**src/rtl/dmem_arb_pkg.sv**
```systemverilog
// ---------------------------------------------------------------------------
// dmem_arb_pkg
// Shared types and constants for the data-memory arbiter.
//   arb_state_t : ownership state (IDLE, OWN0 = core, OWN1 = loader)
//   port_idx_t  : index of a requester port (0 = core, 1 = loader)
//   DEFAULT_*   : default address width, data width and lock-hold limit
// ---------------------------------------------------------------------------
package dmem_arb_pkg;

  localparam int DEFAULT_AW       = 8;
  localparam int DEFAULT_DW       = 8;
  localparam int DEFAULT_MAX_HOLD = 16;

  typedef enum logic [1:0] {
    IDLE = 2'd0,
    OWN0 = 2'd1,
    OWN1 = 2'd2
  } arb_state_t;

  typedef logic port_idx_t;

  // Ownership state that corresponds to a given port.
  function automatic arb_state_t own_state(input port_idx_t p);
    return p ? OWN1 : OWN0;
  endfunction

  // 16-bit increment that sticks at all-ones.
  function automatic logic [15:0] sat_inc16(input logic [15:0] v);
    return (v == 16'hFFFF) ? v : v + 16'd1;
  endfunction

endpackage

```
**src/rtl/dmem_arbiter_rr_pick.sv**
```systemverilog
// ---------------------------------------------------------------------------
// arb_rr_pick
// Combinational two-way round-robin picker.
//   req   : request vector, bit 0 = core, bit 1 = loader
//   last  : port that was served most recently
//   idx   : chosen port (valid only when 'valid' is high)
//   valid : at least one port is requesting
// A lone requester always wins; on a tie the port not served last wins.
// ---------------------------------------------------------------------------
module arb_rr_pick
  import dmem_arb_pkg::*;
(
  input  logic [1:0] req,
  input  port_idx_t  last,
  output port_idx_t  idx,
  output logic       valid
);

  always_comb begin
    valid = |req;
    idx   = 1'b0;
    if (req == 2'b11) begin
      idx = ~last;
    end else if (req[1]) begin
      idx = 1'b1;
    end
  end

endmodule

```
**src/rtl/dmem_arbiter.sv**
```systemverilog
// ---------------------------------------------------------------------------
// dmem_arbiter
// Two-port arbiter in front of a single-ported data memory with a
// combinational read path. One access per cycle, no bubbles.
//   clk, reset            : clock, synchronous active-high reset
//   req/lock/we/addr/wdata: per-port request (0 = core, 1 = loader)
//   gnt0/gnt1             : combinational grant, access happens this cycle
//   rdata/rvalid          : registered read data, rvalid pulses one cycle
//                           after a granted read
//   mem_*                 : data-memory bus, all zero when nothing is granted
// A port that asks for lock keeps ownership after its access; after MAX_HOLD
// consecutive grants to the owner while the other port waits, ownership is
// dropped so the waiting port wins the next arbitration.
// Optional: define DMEM_ARB_PERF_EN to add saturating 16-bit counters
// perf_gnt0, perf_gnt1 and perf_conflict (cycles with both requests high).
// ---------------------------------------------------------------------------
module dmem_arbiter
  import dmem_arb_pkg::*;
#(
  parameter int AW       = DEFAULT_AW,
  parameter int DW       = DEFAULT_DW,
  parameter int MAX_HOLD = DEFAULT_MAX_HOLD
) (
  input  logic          clk,
  input  logic          reset,
  input  logic          req0,
  input  logic          req1,
  input  logic          lock0,
  input  logic          lock1,
  input  logic          we0,
  input  logic          we1,
  input  logic [AW-1:0] addr0,
  input  logic [AW-1:0] addr1,
  input  logic [DW-1:0] wdata0,
  input  logic [DW-1:0] wdata1,
  output logic          gnt0,
  output logic          gnt1,
  output logic [DW-1:0] rdata0,
  output logic [DW-1:0] rdata1,
  output logic          rvalid0,
  output logic          rvalid1,
  output logic [AW-1:0] mem_addr,
  output logic          mem_read,
  output logic          mem_write,
  output logic [DW-1:0] mem_wdata,
  input  logic [DW-1:0] mem_rdata
`ifdef DMEM_ARB_PERF_EN
  ,
  output logic [15:0]   perf_gnt0,
  output logic [15:0]   perf_gnt1,
  output logic [15:0]   perf_conflict
`endif
);

  localparam logic [7:0] HOLD_MAX = 8'(MAX_HOLD);

  arb_state_t state;
  port_idx_t  last;
  logic [7:0] hold_cnt;

  port_idx_t  pick_idx;
  logic       pick_valid;
  port_idx_t  gnt_idx;
  logic       gnt_valid;
  logic       sel_lock;
  logic       sel_we;
  logic       other_req;
  logic [7:0] hold_next;

  arb_rr_pick u_pick (
    .req   ({req1, req0}),
    .last  (last),
    .idx   (pick_idx),
    .valid (pick_valid)
  );

  // The owner keeps the memory while it requests; otherwise fall back to
  // round-robin. Reset blocks every grant so no write leaks out.
  always_comb begin
    gnt_valid = 1'b0;
    gnt_idx   = 1'b0;
    if (!reset) begin
      if (state == OWN0 && req0) begin
        gnt_valid = 1'b1;
        gnt_idx   = 1'b0;
      end else if (state == OWN1 && req1) begin
        gnt_valid = 1'b1;
        gnt_idx   = 1'b1;
      end else begin
        gnt_valid = pick_valid;
        gnt_idx   = pick_idx;
      end
    end
  end

  assign gnt0 = gnt_valid && !gnt_idx;
  assign gnt1 = gnt_valid &&  gnt_idx;

  always_comb begin
    mem_addr  = '0;
    mem_wdata = '0;
    mem_write = 1'b0;
    mem_read  = 1'b0;
    sel_lock  = 1'b0;
    sel_we    = 1'b0;
    other_req = 1'b0;
    if (gnt_valid) begin
      mem_addr  = gnt_idx ? addr1  : addr0;
      mem_wdata = gnt_idx ? wdata1 : wdata0;
      sel_we    = gnt_idx ? we1    : we0;
      sel_lock  = gnt_idx ? lock1  : lock0;
      other_req = gnt_idx ? req0   : req1;
      mem_write = sel_we;
      mem_read  = !sel_we;
    end
  end

  // Consecutive-grant count including the current access: restarts at 1
  // when ownership moves, sticks at the hold limit otherwise.
  always_comb begin
    if (state == own_state(gnt_idx)) begin
      hold_next = (hold_cnt >= HOLD_MAX) ? HOLD_MAX : hold_cnt + 8'd1;
    end else begin
      hold_next = 8'd1;
    end
  end

  // Ownership FSM plus registered read returns. Reaching the hold limit
  // while the other port waits releases to IDLE; since 'last' then points
  // at the old owner, the waiting port wins the following tie.
  always_ff @(posedge clk) begin
    if (reset) begin
      state    <= IDLE;
      last     <= 1'b1;
      hold_cnt <= 8'd0;
      rvalid0  <= 1'b0;
      rvalid1  <= 1'b0;
      rdata0   <= '0;
      rdata1   <= '0;
    end else begin
      rvalid0 <= 1'b0;
      rvalid1 <= 1'b0;
      if (gnt_valid) begin
        last <= gnt_idx;
        if (sel_lock && !(hold_next >= HOLD_MAX && other_req)) begin
          state    <= own_state(gnt_idx);
          hold_cnt <= hold_next;
        end else begin
          state    <= IDLE;
          hold_cnt <= 8'd0;
        end
        if (!sel_we) begin
          if (gnt_idx) begin
            rdata1  <= mem_rdata;
            rvalid1 <= 1'b1;
          end else begin
            rdata0  <= mem_rdata;
            rvalid0 <= 1'b1;
          end
        end
      end
    end
  end

`ifdef DMEM_ARB_PERF_EN
  // Saturating activity counters for grants and contended cycles.
  always_ff @(posedge clk) begin
    if (reset) begin
      perf_gnt0     <= 16'd0;
      perf_gnt1     <= 16'd0;
      perf_conflict <= 16'd0;
    end else begin
      if (gnt0) perf_gnt0 <= sat_inc16(perf_gnt0);
      if (gnt1) perf_gnt1 <= sat_inc16(perf_gnt1);
      if (req0 && req1) perf_conflict <= sat_inc16(perf_conflict);
    end
  end
`else
  // No performance counters in this build.
`endif

endmodule

```
**config.mk**
```make
export PLATFORM = ihp-sg13g2
export DESIGN_NAME = dmem_arbiter
export DESIGN_NICKNAME = d
export VERILOG_FILES = /design/src/rtl/dmem_arb_pkg.sv /design/src/rtl/dmem_arbiter_rr_pick.sv /design/src/rtl/dmem_arbiter.sv
export SDC_FILE = /design/constraint.sdc
export NUM_CORES = 1
export LEC_CHECK = 0
export BUFFER_PORTS_ARGS = -buffer_cell sg13g2_buf_2
export CORE_MARGIN = 35
export CORE_UTILIZATION = 50
export CTS_BUF_LIST = sg13g2_buf_4 sg13g2_buf_8 sg13g2_buf_16
export DETAILED_ROUTE_END_ITERATION = 16
export GPL_TIMING_DRIVEN = 0
export PLACE_DENSITY = 0.86
export SYNTH_ARGS = -nofsm -noshare
export SYNTH_HDL_FRONTEND = slang
export SYNTH_SLANG_ARGS = --single-unit
export TNS_END_PERCENT = 5
```
**constraint.sdc**
```tcl
create_clock -name clk -period 1.95 [get_ports clk]
set_input_delay 0 -clock clk [delete_from_list [all_inputs] [get_ports clk]]
set_output_delay 0 -clock clk [all_outputs]
set_load 0.02 [all_outputs]
```
# [After elaboration in Yosys (flattened, before gate mapping)]
# Index checks and enable logic that the tools add are counted.
[word_totals] regBits=29 inputBits=48 out_inout_bits=38 word_cells=57
[op_classes] add_sub_neg=1 order_cmp=2 eq_ne=4 n_mux=26 bitwise_logic=4 reduce_logical=13
[ops] op="8-bit 2-to-1 mux" count=7
[ops] op="1-bit 2-to-1 mux" count=17
[ops] op="8-bit by 5-bit >= comparator with 1-bit output (second input constant)" count=2
[ops] op="8-bit by 1-bit adder with 8-bit output (second input constant)" count=1
[ops] op="1-bit logical AND" count=6
[ops] op="3-bit AND reduction" count=2
[ops] op="2-bit == test (second input constant)" count=2
[ops] op="2-bit 2-to-1 mux" count=2
[ops] op="1-bit NOT" count=4
[ops] op="1-bit logical NOT" count=3
[ops] op="3-bit OR reduction" count=1
[ops] op="2-bit by 1-bit == test with 1-bit output (second input constant)" count=1
[ops] op="2-bit == test" count=1
[ops] op="2-bit OR reduction" count=1

# [Depth between registers and ports, before layout]
# Gate-level depths: netlist (run 1).
[depth] word_depth=13 mapped_depth=9 mapped_depth_nobuf=6

# [Hierarchy]
# From an unflattened synthesis (run 1), not the netlist that was laid out.
[unflattened] cells_unflattened=212 hier_area_um2=2953.1
[modules_own_cells] mod="dmem_arbiter" instances=1 cells_per_inst=209 area_each_um2=2929.5 seq_area_each_um2=1273.7
[modules_own_cells] mod="arb_rr_pick" instances=1 cells_per_inst=3 area_each_um2=23.6 seq_area_each_um2=0.0

# [Worst setup path after synthesis (run 1)]
# Ideal clock, no wire load.
[synth_path] path_type="reg2reg" start="register state[1]" end="register hold_cnt[1]" setup_time_ns=0.118 arrival_ns=1.048 t_required_ns=1.832 slack_ns=0.785 path_stages_with_launch=8 n_path_buf=1 synth_period_minus_slack_ns=1.165 path_cell_list="dfrbpq_1 nand2b_1 a221oi_1 buf_2 and3_1 a21oi_1 a221oi_1 a21o_1"
[synth_between] elab_chain_len=13 word_cells_on_any_way=22 classes_between="order compare: 1; eq/ne: 3; mux: 13; reduce/logical: 5"
[synth_lines] item="from (decl)" line_no="dmem_arbiter.sv:57" source="arb_state_t state;"
[synth_lines] item="from (signal assigned)" line_no="dmem_arbiter.sv:146" source="state <= own_state(gnt_idx);"
[synth_lines] item="2-bit == test" line_no="dmem_arbiter.sv:86" source="end else if (state == OWN1 && req1) begin"
[synth_lines] item="1-bit logical AND" line_no="dmem_arbiter.sv:86"
[synth_lines] item="1-bit 2-to-1 mux" line_no="dmem_arbiter.sv:86"
[synth_lines] item="1-bit 2-to-1 mux" line_no="dmem_arbiter.sv:83" source="if (state == OWN0 && req0) begin"
[synth_lines] item="1-bit 2-to-1 mux" line_no="dmem_arbiter.sv:82" source="if (!reset) begin"
[synth_lines] item="2-bit 2-to-1 mux" line_no="dmem_arb_pkg.sv:24" source="return p ? OWN1 : OWN0;"
[synth_lines] item="2-bit == test" line_no="dmem_arbiter.sv:121" source="if (state == own_state(gnt_idx)) begin"
[synth_lines] item="8-bit 2-to-1 mux" line_no="dmem_arbiter.sv:121"
[synth_lines] item="8-bit by 5-bit >= comparator with 1-bit output" line_no="dmem_arbiter.sv:145" source="if (sel_lock && !(hold_next >= HOLD_MAX && other_req)) begin"
[synth_lines] item="1-bit logical AND" line_no="dmem_arbiter.sv:145"
[synth_lines] item="1-bit logical NOT" line_no="dmem_arbiter.sv:145"
[synth_lines] item="1-bit logical AND" line_no="dmem_arbiter.sv:145"
[synth_lines] item="8-bit 2-to-1 mux" line_no="dmem_arbiter.sv:145"
[synth_lines] item="to (signal assigned)" line_no="dmem_arbiter.sv:147" source="hold_cnt <= hold_next;"
[synth_lines] item="to (decl)" line_no="dmem_arbiter.sv:59" source="logic [7:0] hold_cnt;"
# Several ways; a longest one is shown, not always the timed one.
# A chain may end at the register's enable or synchronous reset.

# [Worst setup path after layout (run 1)]
[layout_path] start="register state[1]" end="output mem_addr[1]"
[layout_between] elab_chain_len=7 word_cells_on_any_way=12 classes_between="eq/ne: 2; mux: 8; reduce/logical: 2"
[layout_lines] item="2-bit == test" line_no="dmem_arbiter.sv:86"
[layout_lines] item="1-bit logical AND" line_no="dmem_arbiter.sv:86"
[layout_lines] item="1-bit 2-to-1 mux" line_no="dmem_arbiter.sv:86"
[layout_lines] item="1-bit 2-to-1 mux" line_no="dmem_arbiter.sv:83"
[layout_lines] item="1-bit 2-to-1 mux" line_no="dmem_arbiter.sv:82"
[layout_lines] item="8-bit 2-to-1 mux" line_no="dmem_arbiter.sv:108" source="mem_addr = gnt_idx ? addr1 : addr0;"
[layout_lines] item="8-bit 2-to-1 mux (*)" line_no="dmem_arbiter.sv:107" source="if (gnt_valid) begin"
[layout_lines] item="to (decl)" line_no="dmem_arbiter.sv:42" source="output logic [AW-1:0] mem_addr,"
# Every way passes the cells marked *; elsewhere a longest branch is shown, timed or not.

==> impl_metrics.env, run 1 <==
export IMPL_outcome="completed"
export IMPL_seq_area_frac_synth_pct=46.5
export IMPL_critical_path_class="reg -> out"
export IMPL_initial_core_util_pct=54.4
export IMPL_rsz0062_at_grt="false"
export IMPL_dpl_worst_slack_ns=0.522
export IMPL_cpLargestDelayFamily="buffers and inverters"
export IMPL_dieArea_um2=20700
export IMPL_cp_startpoint="state[1]$_SDFFE_PP0P_"
export IMPL_clkLatencyLatePin_ns=0.19
export IMPL_worst_pin_slew_ns=0.353
export IMPL_clkTransAtPathRegs_ns=0.04
export IMPL_dp_hpwl_um=7480
export IMPL_place_congestion=0.496
export IMPL_nets=365
export IMPL_drtIter0Drc=119
export IMPL_nWellTaps=0
export IMPL_multi_input_area_um2=1220
export IMPL_r2r_slack_ns=0.53
export IMPL_setup_ws_ns=0.302
export IMPL_overflow=0
export IMPL_drtPass1Iterations=4
export IMPL_setup_violations=0
export IMPL_wl_metal4_um=206
export IMPL_yosysTopAreaCell="dfrbpq_1"
export IMPL_slowest_delay_ns=0.20
export IMPL_p_per_area_nw_per_um2=287
export IMPL_rr_startpoint="state[1]$_SDFFE_PP0P_"
export IMPL_avgViaCountPerCell=5.13
export IMPL_syn_inst=183
export IMPL_core_area_um2=5030
export IMPL_grt_max_degree=9
export IMPL_drc_errors=0
export IMPL_crit_path_top_delay_cell="dfrbpq_1"
export IMPL_drv_slew=0
export IMPL_antennaDiodeCount=0
export IMPL_drv_fanout=0
export IMPL_dieHeight_um=144
export IMPL_cts_made_buffers=5
export IMPL_synth_warnings=1
export IMPL_cp_num_cells=10
export IMPL_grt_pass1_wl_um=12200
export IMPL_leakage_nw=92.7
export IMPL_hold_end="state[0]$_SDFFE_PP0P_"
export IMPL_syn_avg_cell_area_um2=15.0
export IMPL_cts_sink_count=26
export IMPL_area_delta_synth_final_pct=44.9
export IMPL_endpoint_kind="output port"
export IMPL_metal3WireLength_um=2540
export IMPL_num_vias=1626
export IMPL_postRouteAntennaNets=0
export IMPL_hold_path_depth=3
export IMPL_fmax_mhz=607
export IMPL_drive_above_1_share_pct=30.6
export IMPL_tritoncts="built"
export IMPL_cts_buffer_depth=2
export IMPL_io_pins=86
export IMPL_whs_ns=0.0233
export IMPL_syn_cell_area_um2=2740
export IMPL_wl_um=8550
export IMPL_post_cts_resized=0
export IMPL_register_area_um2=1270
export IMPL_crit_top_cell="buf_1"
export IMPL_hold_viol=0
export IMPL_clock_root_buffer="buf_4"
export IMPL_crit_chain="nor2b_1, a21oi_1, a21oi_1, buf_1, buf_1, buf_2, buf_1, a22oi_1, inv_1, buf_2"
export IMPL_synth_area_top_cells="dfrbpq_1 (47%), a22oi_1 (7.5%), nand2_1 (6.6%)"
export IMPL_finalCritPeriodShare_pct=84.5
export IMPL_drv_cap=0
export IMPL_tns_ns=0
export IMPL_synth_distinct_cells=26
export IMPL_rows=18
export IMPL_dpl_cell_area_um2=3750
export IMPL_cp_arrival_ns=1.65
export IMPL_min_period_ns=1.65
export IMPL_io_buffer_count=83
export IMPL_cp_required_ns=1.95
export IMPL_synth_seq_cells=26
export IMPL_start_kind="flip-flop"
export IMPL_grt_pass1_vias=1623
export IMPL_grtUsageTotal_pct=5.42
export IMPL_fillers=228
export IMPL_worstRegToRegCells=10
export IMPL_synth_top_area_share_pct=46.5
export IMPL_worstHoldPathType="in -> reg"
export IMPL_wl_metal2_um=5800
export IMPL_design_area_um2=3970
export IMPL_peakVddDrop_v=0.00454
export IMPL_min_from="lock0"
export IMPL_wire_per_inst_um=27.0
export IMPL_worstReg2RegEnd="rdata0[2]$_SDFFE_PP0P_"
export IMPL_slew_headroom_pct=85.9
export IMPL_cp_num_buf_inv=6
export IMPL_h_tree_depth=2
export IMPL_critPathMaxFanout=8
export IMPL_die_w_um=144
export IMPL_antenna_found_initial=0
export IMPL_fin_skew_ns=0.00326
==> sequential cells by signal (all words and copies together) (netlist names) <==
name / count
rdata0: 8
rdata1: 8
hold_cnt: 5
state: 2
last: 1
rvalid0: 1
rvalid1: 1
==> worst register-to-register path, delay by kind of cell (launching register included) <==
| kind | cells | stage delay (ns) |
|---|---|---|
| and+or+nand+nor | 3 | 0.29 |
| buffers and inverters | 5 | 0.58 |
| DFF | 1 | 0.19 |
| AOI/OAI and AO/OA | 2 | 0.23 |
==> through the flow <==
step	util (%)	power, mW	cells
3_5_place_dp	74.6	0.936	302
6_report	78.9	1.14	317
5_1_grt	78.9	1.18	317
2_1_floorplan	-	0.848	208
4_1_cts	78.9	1.15	317
3_3_place_gp	73.0	0.926	291
==> how the worst max path moves through the flow <==
stage,end,slack (ns)
CTS,mem_addr[1],0.29
global route,mem_wdata[6],0.15
floorplan,hold_cnt[1]$_SDFFE_PP0P_,0.78
detailed placement,mem_addr[1],0.52
finish,mem_addr[1],0.30
global placement,rdata0[7]$_SDFFE_PP0P_,0.67
==> logic make-up (layout without fill, tap and decap cells) <==
kind of cell	Yosys count	in the layout	synth area share [%]
simple gates	60	60	18.6
compound gates	51	51	19.8
buf+inv	36	145	8.82
flops	26	26	46.5
mux	9	9	5.97
other cells	1	26	0.265
==> what timing repair did <==
item                                   CTS  global route
endpoints found under the hold margin    8             0
setup buffers                            0             0
hold buffers                             8             0
==> placed cells by master (no fill, tap or decap) <==
cell,count
a221oi_1,4
buf_1,16
a21o_1,5
nand2_1,25
buf_8,1
a21oi_2,1
and4_1,1
tiehi,26
nand3_1,4
buf_2,87
buf_4,5
a21oi_1,14
and3_1,2
nor2_1,4
a22oi_1,19
nor3_1,2
and2_1,10
o21ai_1,8
nand2b_1,7
inv_1,26
dlygate4sd3_1,8
or2_1,1
mux2_1,9
nor2b_1,2
inv_2,2
nand4_1,1
nor2b_2,1
dfrbpq_1,26
==> layout make-up <==
type                            count  area share [%]
Buffer                             10            2.42
Clock buffer                        5            1.83
Clock inverter                      2           0.274
Inverter                           26            3.66
Multi-Input combinational cell    120            30.6
Sequential cell                    26            32.1
Tie cell                           26            4.76
Timing Repair Buffer              102            24.3
==> per-layer routing <==
metal / vias up / track usage, % / share of wire, %
Metal1: 887 / - / -
Metal2: 698 / 16.5 / 68
Metal4: 0 / 0 / 2.4
Metal5: - / 0 / 0
Metal3: 41 / 6.29 / 30
==> synthesized netlist by cell type (all sizes together) <==
master   n
dfrbpq  26
inv     26
nand2   25
a22oi   19
a21oi   15
and2    10
buf     10
mux2     9
o21ai    8
nand2b   7
a21o     5
a221oi   4
nand3    4
nor2     4
nor2b    3
and3     2
nor3     2
and4     1
nand4    1
or2      1
tiehi    1
==> report_power, final <==
part / internal (mW) / switching, mW
registers: 0.741 / 0.00661
logic: 0.0877 / 0.102
clock network: 0.0978 / 0.106
(Power assumes the default switching activity.)
==> inputs of run 2 (changes only) <==
--- a/config.mk
+++ b/config.mk
@@ -7,11 +7,11 @@
 export LEC_CHECK = 0
 export BUFFER_PORTS_ARGS = -buffer_cell sg13g2_buf_2
 export CORE_MARGIN = 35
-export CORE_UTILIZATION = 50
+export CORE_UTILIZATION = 42
 export CTS_BUF_LIST = sg13g2_buf_4 sg13g2_buf_8 sg13g2_buf_16
 export DETAILED_ROUTE_END_ITERATION = 16
 export GPL_TIMING_DRIVEN = 0
-export PLACE_DENSITY = 0.86
+export PLACE_DENSITY = 0.77
 export SYNTH_ARGS = -nofsm -noshare
 export SYNTH_HDL_FRONTEND = slang
 export SYNTH_SLANG_ARGS = --single-unit
==> constraint.sdc (replaced) <==
create_clock -name clk -period 1.48 [get_ports clk]
set_input_delay 0 -clock clk [delete_from_list [all_inputs] [get_ports clk]]
set_output_delay 0 -clock clk [all_outputs]
set_load 0.02 [all_outputs]
==> run 2 against run 1 <==
Against the previous run: non-clock buffer count unchanged; die area up 9.6%; critical path depth unchanged; worst setup slack worse by 0.24 ns; clock skew about the same; sequential cell count unchanged; worst hold slack worse by 0.014 ns; critical path type unchanged; count of clock-buffer cells in the layout unchanged; clock power up 34%; register-to-register slack worse by 0.43 ns.
==> impl_metrics.env, run 2 (same netlist as run 1, synthesis figures left out) <==
export IMPL_area_delta_synth_final_pct=45.7
export IMPL_fin_skew_ns=0.00363
export IMPL_dpl_worst_slack_ns=0.0561
export IMPL_min_period_ns=1.41
export IMPL_power_mw=1.51
export IMPL_whs_ns=0.00942
export IMPL_wire_per_inst_um=26.5
export IMPL_wl_um=8400
export IMPL_rows=20
export IMPL_cp_arrival_ns=1.41
export IMPL_grt_pass1_wl_um=11800
export IMPL_p_clk_share_pct=18.2
export IMPL_worst_pin_slew_ns=0.323
export IMPL_io_pins=86
export IMPL_cts_sink_count=26
export IMPL_avgViaCountPerCell=4.95
export IMPL_top_regs="rdata0: 8 flops, rdata1: 8 flops, hold_cnt: 5 flops"
export IMPL_num_vias=1568
export IMPL_clkTransAtPathRegs_ns=0.04
export IMPL_endpoint_kind="output port"
export IMPL_dp_hpwl_um=7280
export IMPL_drv_slew=0
export IMPL_final_core_util_pct=65.4
export IMPL_critPathMaxFanout=8
export IMPL_tns_ns=0
export IMPL_outcome="completed"
export IMPL_slew_headroom_pct=87.1
export IMPL_clkLatencyLatePin_ns=0.19
export IMPL_drtIter0Drc=94
export IMPL_dieArea_um2=22700
export IMPL_drc_errors=0
export IMPL_setup_violations=0
export IMPL_nets=365
export IMPL_dpl_cell_area_um2=3750
export IMPL_tritoncts="built"
export IMPL_drv_cap=0
export IMPL_fillers=334
export IMPL_p_switching_mw=0.287
export IMPL_finalCritPeriodShare_pct=95.5
export IMPL_antenna_found_initial=0
export IMPL_initial_core_util_pct=44.9
export IMPL_final_common_cell="buf_2"
export IMPL_h_tree_depth=2
export IMPL_io_buffer_count=83
export IMPL_pwr_share_comb_pct=16.6
export IMPL_setup_ws_ns=0.0669
export IMPL_wl_metal4_um=82
export IMPL_design_area_um2=3990
export IMPL_grt_pass1_vias=1599
export IMPL_overflow=0
export IMPL_peakVddDrop_v=0.00959
export IMPL_drtPass1Iterations=4
export IMPL_intPower_mw=1.22
export IMPL_p_per_area_nw_per_um2=379
export IMPL_postRouteAntennaNets=0
export IMPL_leakage_nw=153
export IMPL_start_kind="flip-flop"
export IMPL_cts_made_buffers=5
export IMPL_cts_buffer_depth=2
export IMPL_fin_cells=317
export IMPL_critical_path_class="reg -> out"
export IMPL_seqPwrFrac_pct=65.2
export IMPL_hold_viol=0
export IMPL_core_area_um2=6100
export IMPL_drv_fanout=0
export IMPL_dieHeight_um=151
export IMPL_fmax_mhz=708
export IMPL_drive_above_1_share_pct=33.8
export IMPL_cp_required_ns=1.48
export IMPL_metal3WireLength_um=2430
export IMPL_nWellTaps=0
export IMPL_grt_max_degree=9
export IMPL_clock_root_buffer="buf_4"
export IMPL_worstHoldPathType="in -> reg"
export IMPL_antennaDiodeCount=0
export IMPL_wl_metal2_um=5890
export IMPL_place_congestion=0.506
export IMPL_placed_cells=302
export IMPL_netSwitchingFraction_pct=19.0
export IMPL_die_w_um=151
export IMPL_mostFrequentLayoutCells="buf_2 (93), inv_1 (26), dfrbpq_1 (26), tiehi (26), nand2_1 (25)"
export IMPL_grtUsageTotal_pct=4.95
-- run 2: final timing paths --
path	slack [ns]	cells after the start	startpoint	to
worst max-delay path	0.07	10	state[1]$_SDFFE_PP0P_	mem_wdata[6]
worst min register to register	0.30	2	rdata0[3]$_SDFFE_PP0P_	rdata0[3]$_SDFFE_PP0P_
worst max register to register	0.10	10	state[1]$_SDFFE_PP0P_	rdata0[2]$_SDFFE_PP0P_
worst min-delay path	0.009	3	mem_rdata[2]	rdata0[2]$_SDFFE_PP0P_
-- run 2: layer usage --
layer	vias to the layer above	global-route usage (%)	share of wire, %
Metal3	12	5.60	29
Metal4	0	0	0.98
Metal5	-	0	0
Metal2	676	15.3	70
Metal1	880	-	-
-- run 2: area by class of cell --
type	instances	area [µm²]	share of cell area, %
clock buffers	5	72.6	1.82
flip-flops and latches	26	1270	31.9
inverters	26	145	3.64
plain buffers	10	98.0	2.46
repair buffers	102	963	24.2
tie cells	26	189	4.73
multi-input cells	120	1240	31.0
clock inverters	2	10.9	0.273
-- run 2: critical path, cell delays in order (launching register included) --
cell and delay, ns:
dfrbpq_1 0.19, nand2b_2 0.15, a21oi_2 0.11, a21oi_2 0.10, buf_2 0.11, buf_2 0.11, buf_2 0.10, buf_2 0.11
a22oi_1 0.11, inv_1 0.05, buf_2 0.10
-- run 2: power by group through the flow --
| stage | Clock, mW | Combinational (mW) | Sequential (mW) |
|---|---|---|---|
| detailed placement | 0 | 0.235 | 0.997 |
| finish | 0.274 | 0.250 | 0.985 |
| CTS | 0.284 | 0.248 | 0.984 |
| global route | 0.306 | 0.272 | 0.985 |
| global placement | 0 | 0.225 | 0.996 |
| floorplan | 0 | 0.114 | 1.00 |
-- run 2: what timing repair did --
| action | CTS | global route |
|---|---|---|
| setup endpoints to repair | 8 | 15 |
| setup buffers | 0 | 1 |
| hold endpoints to repair | 7 | 0 |
| gates resized for setup | 4 | 6 |
| hold buffers | 7 | 0 |
==> inputs of run 3 (changes only) <==
--- a/config.mk
+++ b/config.mk
@@ -12,6 +12,7 @@
 export DETAILED_ROUTE_END_ITERATION = 16
 export GPL_TIMING_DRIVEN = 0
 export PLACE_DENSITY = 0.77
+export REMOVE_ABC_BUFFERS = 1
 export SYNTH_ARGS = -nofsm -noshare
 export SYNTH_HDL_FRONTEND = slang
 export SYNTH_SLANG_ARGS = --single-unit
==> run 3 against run 2 <==
Against the previous run: maximum frequency is 0.22% higher; sequential cell count stayed put; via count is 3.7% higher; sequential power hardly changed; clock skew is 0.00092 ns higher; largest cell class unchanged; routed wire length is 2.4% higher; critical path depth is 1 lower; combinational power is 4% higher.
==> impl_metrics.env, run 3 (same netlist as run 1, synthesis figures left out) <==
export IMPL_outcome="completed"
export IMPL_drc_errors=0
export IMPL_min_period_ns=1.41
export IMPL_cts_made_buffers=5
export IMPL_grt_pass1_vias=1663
export IMPL_rows=20
export IMPL_metal3WireLength_um=4830
export IMPL_peakVddDrop_v=0.00433
export IMPL_fin_skew_ns=0.00455
export IMPL_grtUsageTotal_pct=4.85
export IMPL_slew_headroom_pct=87.5
export IMPL_mostFrequentLayoutCells="buf_2 (92), inv_1 (26), dfrbpq_1 (26), tiehi (26), nand2_1 (25)"
export IMPL_drtPass1Iterations=4
export IMPL_wl_um=8610
export IMPL_io_pins=86
export IMPL_dp_hpwl_um=7260
export IMPL_leakage_nw=153
export IMPL_endpoint_kind="flip-flop"
export IMPL_setup_violations=0
export IMPL_area_delta_synth_final_pct=46.8
export IMPL_crit_top_cell="a21oi_1"
export IMPL_fillers=328
export IMPL_crit_path_top_delay_cell="dfrbpq_1"
export IMPL_top_regs="rdata0: 8 flops, rdata1: 8 flops, hold_cnt: 5 flops"
export IMPL_wl_metal2_um=3700
export IMPL_tritoncts="built"
export IMPL_critical_path_class="reg -> reg"
export IMPL_cts_buffer_depth=2
export IMPL_cts_sink_count=26
export IMPL_drv_cap=0
export IMPL_clkTransAtPathRegs_ns=0.05
export IMPL_cp_arrival_ns=1.49
export IMPL_overflow=0
export IMPL_finalCritPeriodShare_pct=95.3
export IMPL_place_congestion=0.637
export IMPL_drv_slew=0
export IMPL_final_common_cell="buf_2"
export IMPL_multi_input_area_um2=1240
export IMPL_grt_max_degree=9
export IMPL_worstHoldPathType="in -> reg"
export IMPL_drv_fanout=0
export IMPL_p_per_area_nw_per_um2=380
export IMPL_h_tree_depth=2
export IMPL_antennaDiodeCount=0
export IMPL_io_buffer_count=85
export IMPL_clock_root_buffer="buf_4"
export IMPL_critPathMaxFanout=8
export IMPL_final_core_util_pct=65.9
export IMPL_dieHeight_um=151
export IMPL_avgViaCountPerCell=5.16
export IMPL_nWellTaps=0
export IMPL_power_mw=1.53
export IMPL_cp_required_ns=1.56
export IMPL_drive_above_1_share_pct=34.9
export IMPL_grt_pass1_wl_um=11800
export IMPL_die_w_um=151
export IMPL_slowest_delay_ns=0.21
export IMPL_hold_viol=0
export IMPL_dieArea_um2=22700
export IMPL_num_vias=1626
export IMPL_wire_per_inst_um=27.3
export IMPL_initial_core_util_pct=44.9
export IMPL_clkLatencyLatePin_ns=0.20
export IMPL_postRouteAntennaNets=0
export IMPL_antenna_found_initial=0
export IMPL_start_kind="flip-flop"
export IMPL_register_area_um2=1270
export IMPL_fmax_mhz=709
export IMPL_r2r_slack_ns=0.07
export IMPL_nets=363
export IMPL_crit_chain="nor2b_2, a21oi_1, a21oi_1, buf_1, buf_2, nand2b_2, buf_4, mux2_1, and2_1"
export IMPL_core_area_um2=6100
export IMPL_wl_metal4_um=77
export IMPL_worst_pin_slew_ns=0.313
export IMPL_drtIter0Drc=37
[run 3: cell count changes in the layout (fill, tap and decap cells not counted)]
| cell | delta |
|---|---|
| a21oi_1 | +2 |
| buf_1 | -7 |
| nand2b_2 | +2 |
| a21oi_2 | -2 |
| buf_4 | +4 |
| dlygate4sd3_1 | +2 |
| nand2b_1 | -2 |
| buf_2 | -1 |
[run 3: layout make-up]
| class | instances | share of cell area, % |
|---|---|---|
| Clock inverter | 2 | 0.271 |
| Multi-Input combinational cell | 120 | 30.7 |
| Tie cell | 26 | 4.70 |
| Timing Repair Buffer | 110 | 27.2 |
| Inverter | 26 | 3.61 |
| Clock buffer | 5 | 1.81 |
| Sequential cell | 26 | 31.7 |
[run 3: final timing paths]
path,from,to,cells past startpoint
max,state[1]$_SDFFE_PP0P_,rdata1[2]$_SDFFE_PP0P_,9
min,lock0,state[0]$_SDFFE_PP0P_,3
max reg2reg,state[1]$_SDFFE_PP0P_,rdata1[2]$_SDFFE_PP0P_,9
min reg2reg,rdata0[4]$_SDFFE_PP0P_,rdata0[4]$_SDFFE_PP0P_,2
[run 3: worst max-delay path: cells and delay by family, from the launching register on]
family,cells,cell delay [ns]
buffers and inverters,3,0.42
and+or+nand+nor,3,0.34
DFF,1,0.21
AOI/OAI and AO/OA,2,0.16
muxes,1,0.16
[run 3: power by group]
group,switching (mW),internal [mW]
sequential,0.00937,0.975
combinational,0.138,0.123
clock,0.151,0.129
[run 3: through the flow]
step	instances	hold WS [ns]	setup slack [ns]	area (µm²)	TNS [ns]
2_1_floorplan	198	0.0527	-0.458	2820	-8.35
6_report	315	0.00916	0.0699	4020	0
5_1_grt	315	0.00850	-0.00107	4020	-0.00107
3_3_place_gp	283	0.179	-0.901	3590	-17.58
4_1_cts	314	0.000658	0.0218	3970	0
3_5_place_dp	298	0.128	-0.467	3700	-7.37
[run 3: per-layer routing]
| layer | vias up | global-route usage, % | share of wire, % |
|---|---|---|---|
| Metal1 | 877 | - | - |
| Metal2 | 730 | 9.78 | 43 |
| Metal3 | 19 | 9.59 | 56 |
| Metal4 | 0 | 0 | 0.89 |
| Metal5 | - | 0 | 0 |
[run 3: what timing repair did]
action / CTS / global route
hold buffers: 9 / 0
endpoints found under the setup margin: 26 / 26
hold endpoints to repair: 8 / 0
cloned: 0 / 0
setup buffers: 0 / 1
resized for setup: 13 / 9
pin swaps: 0 / 2
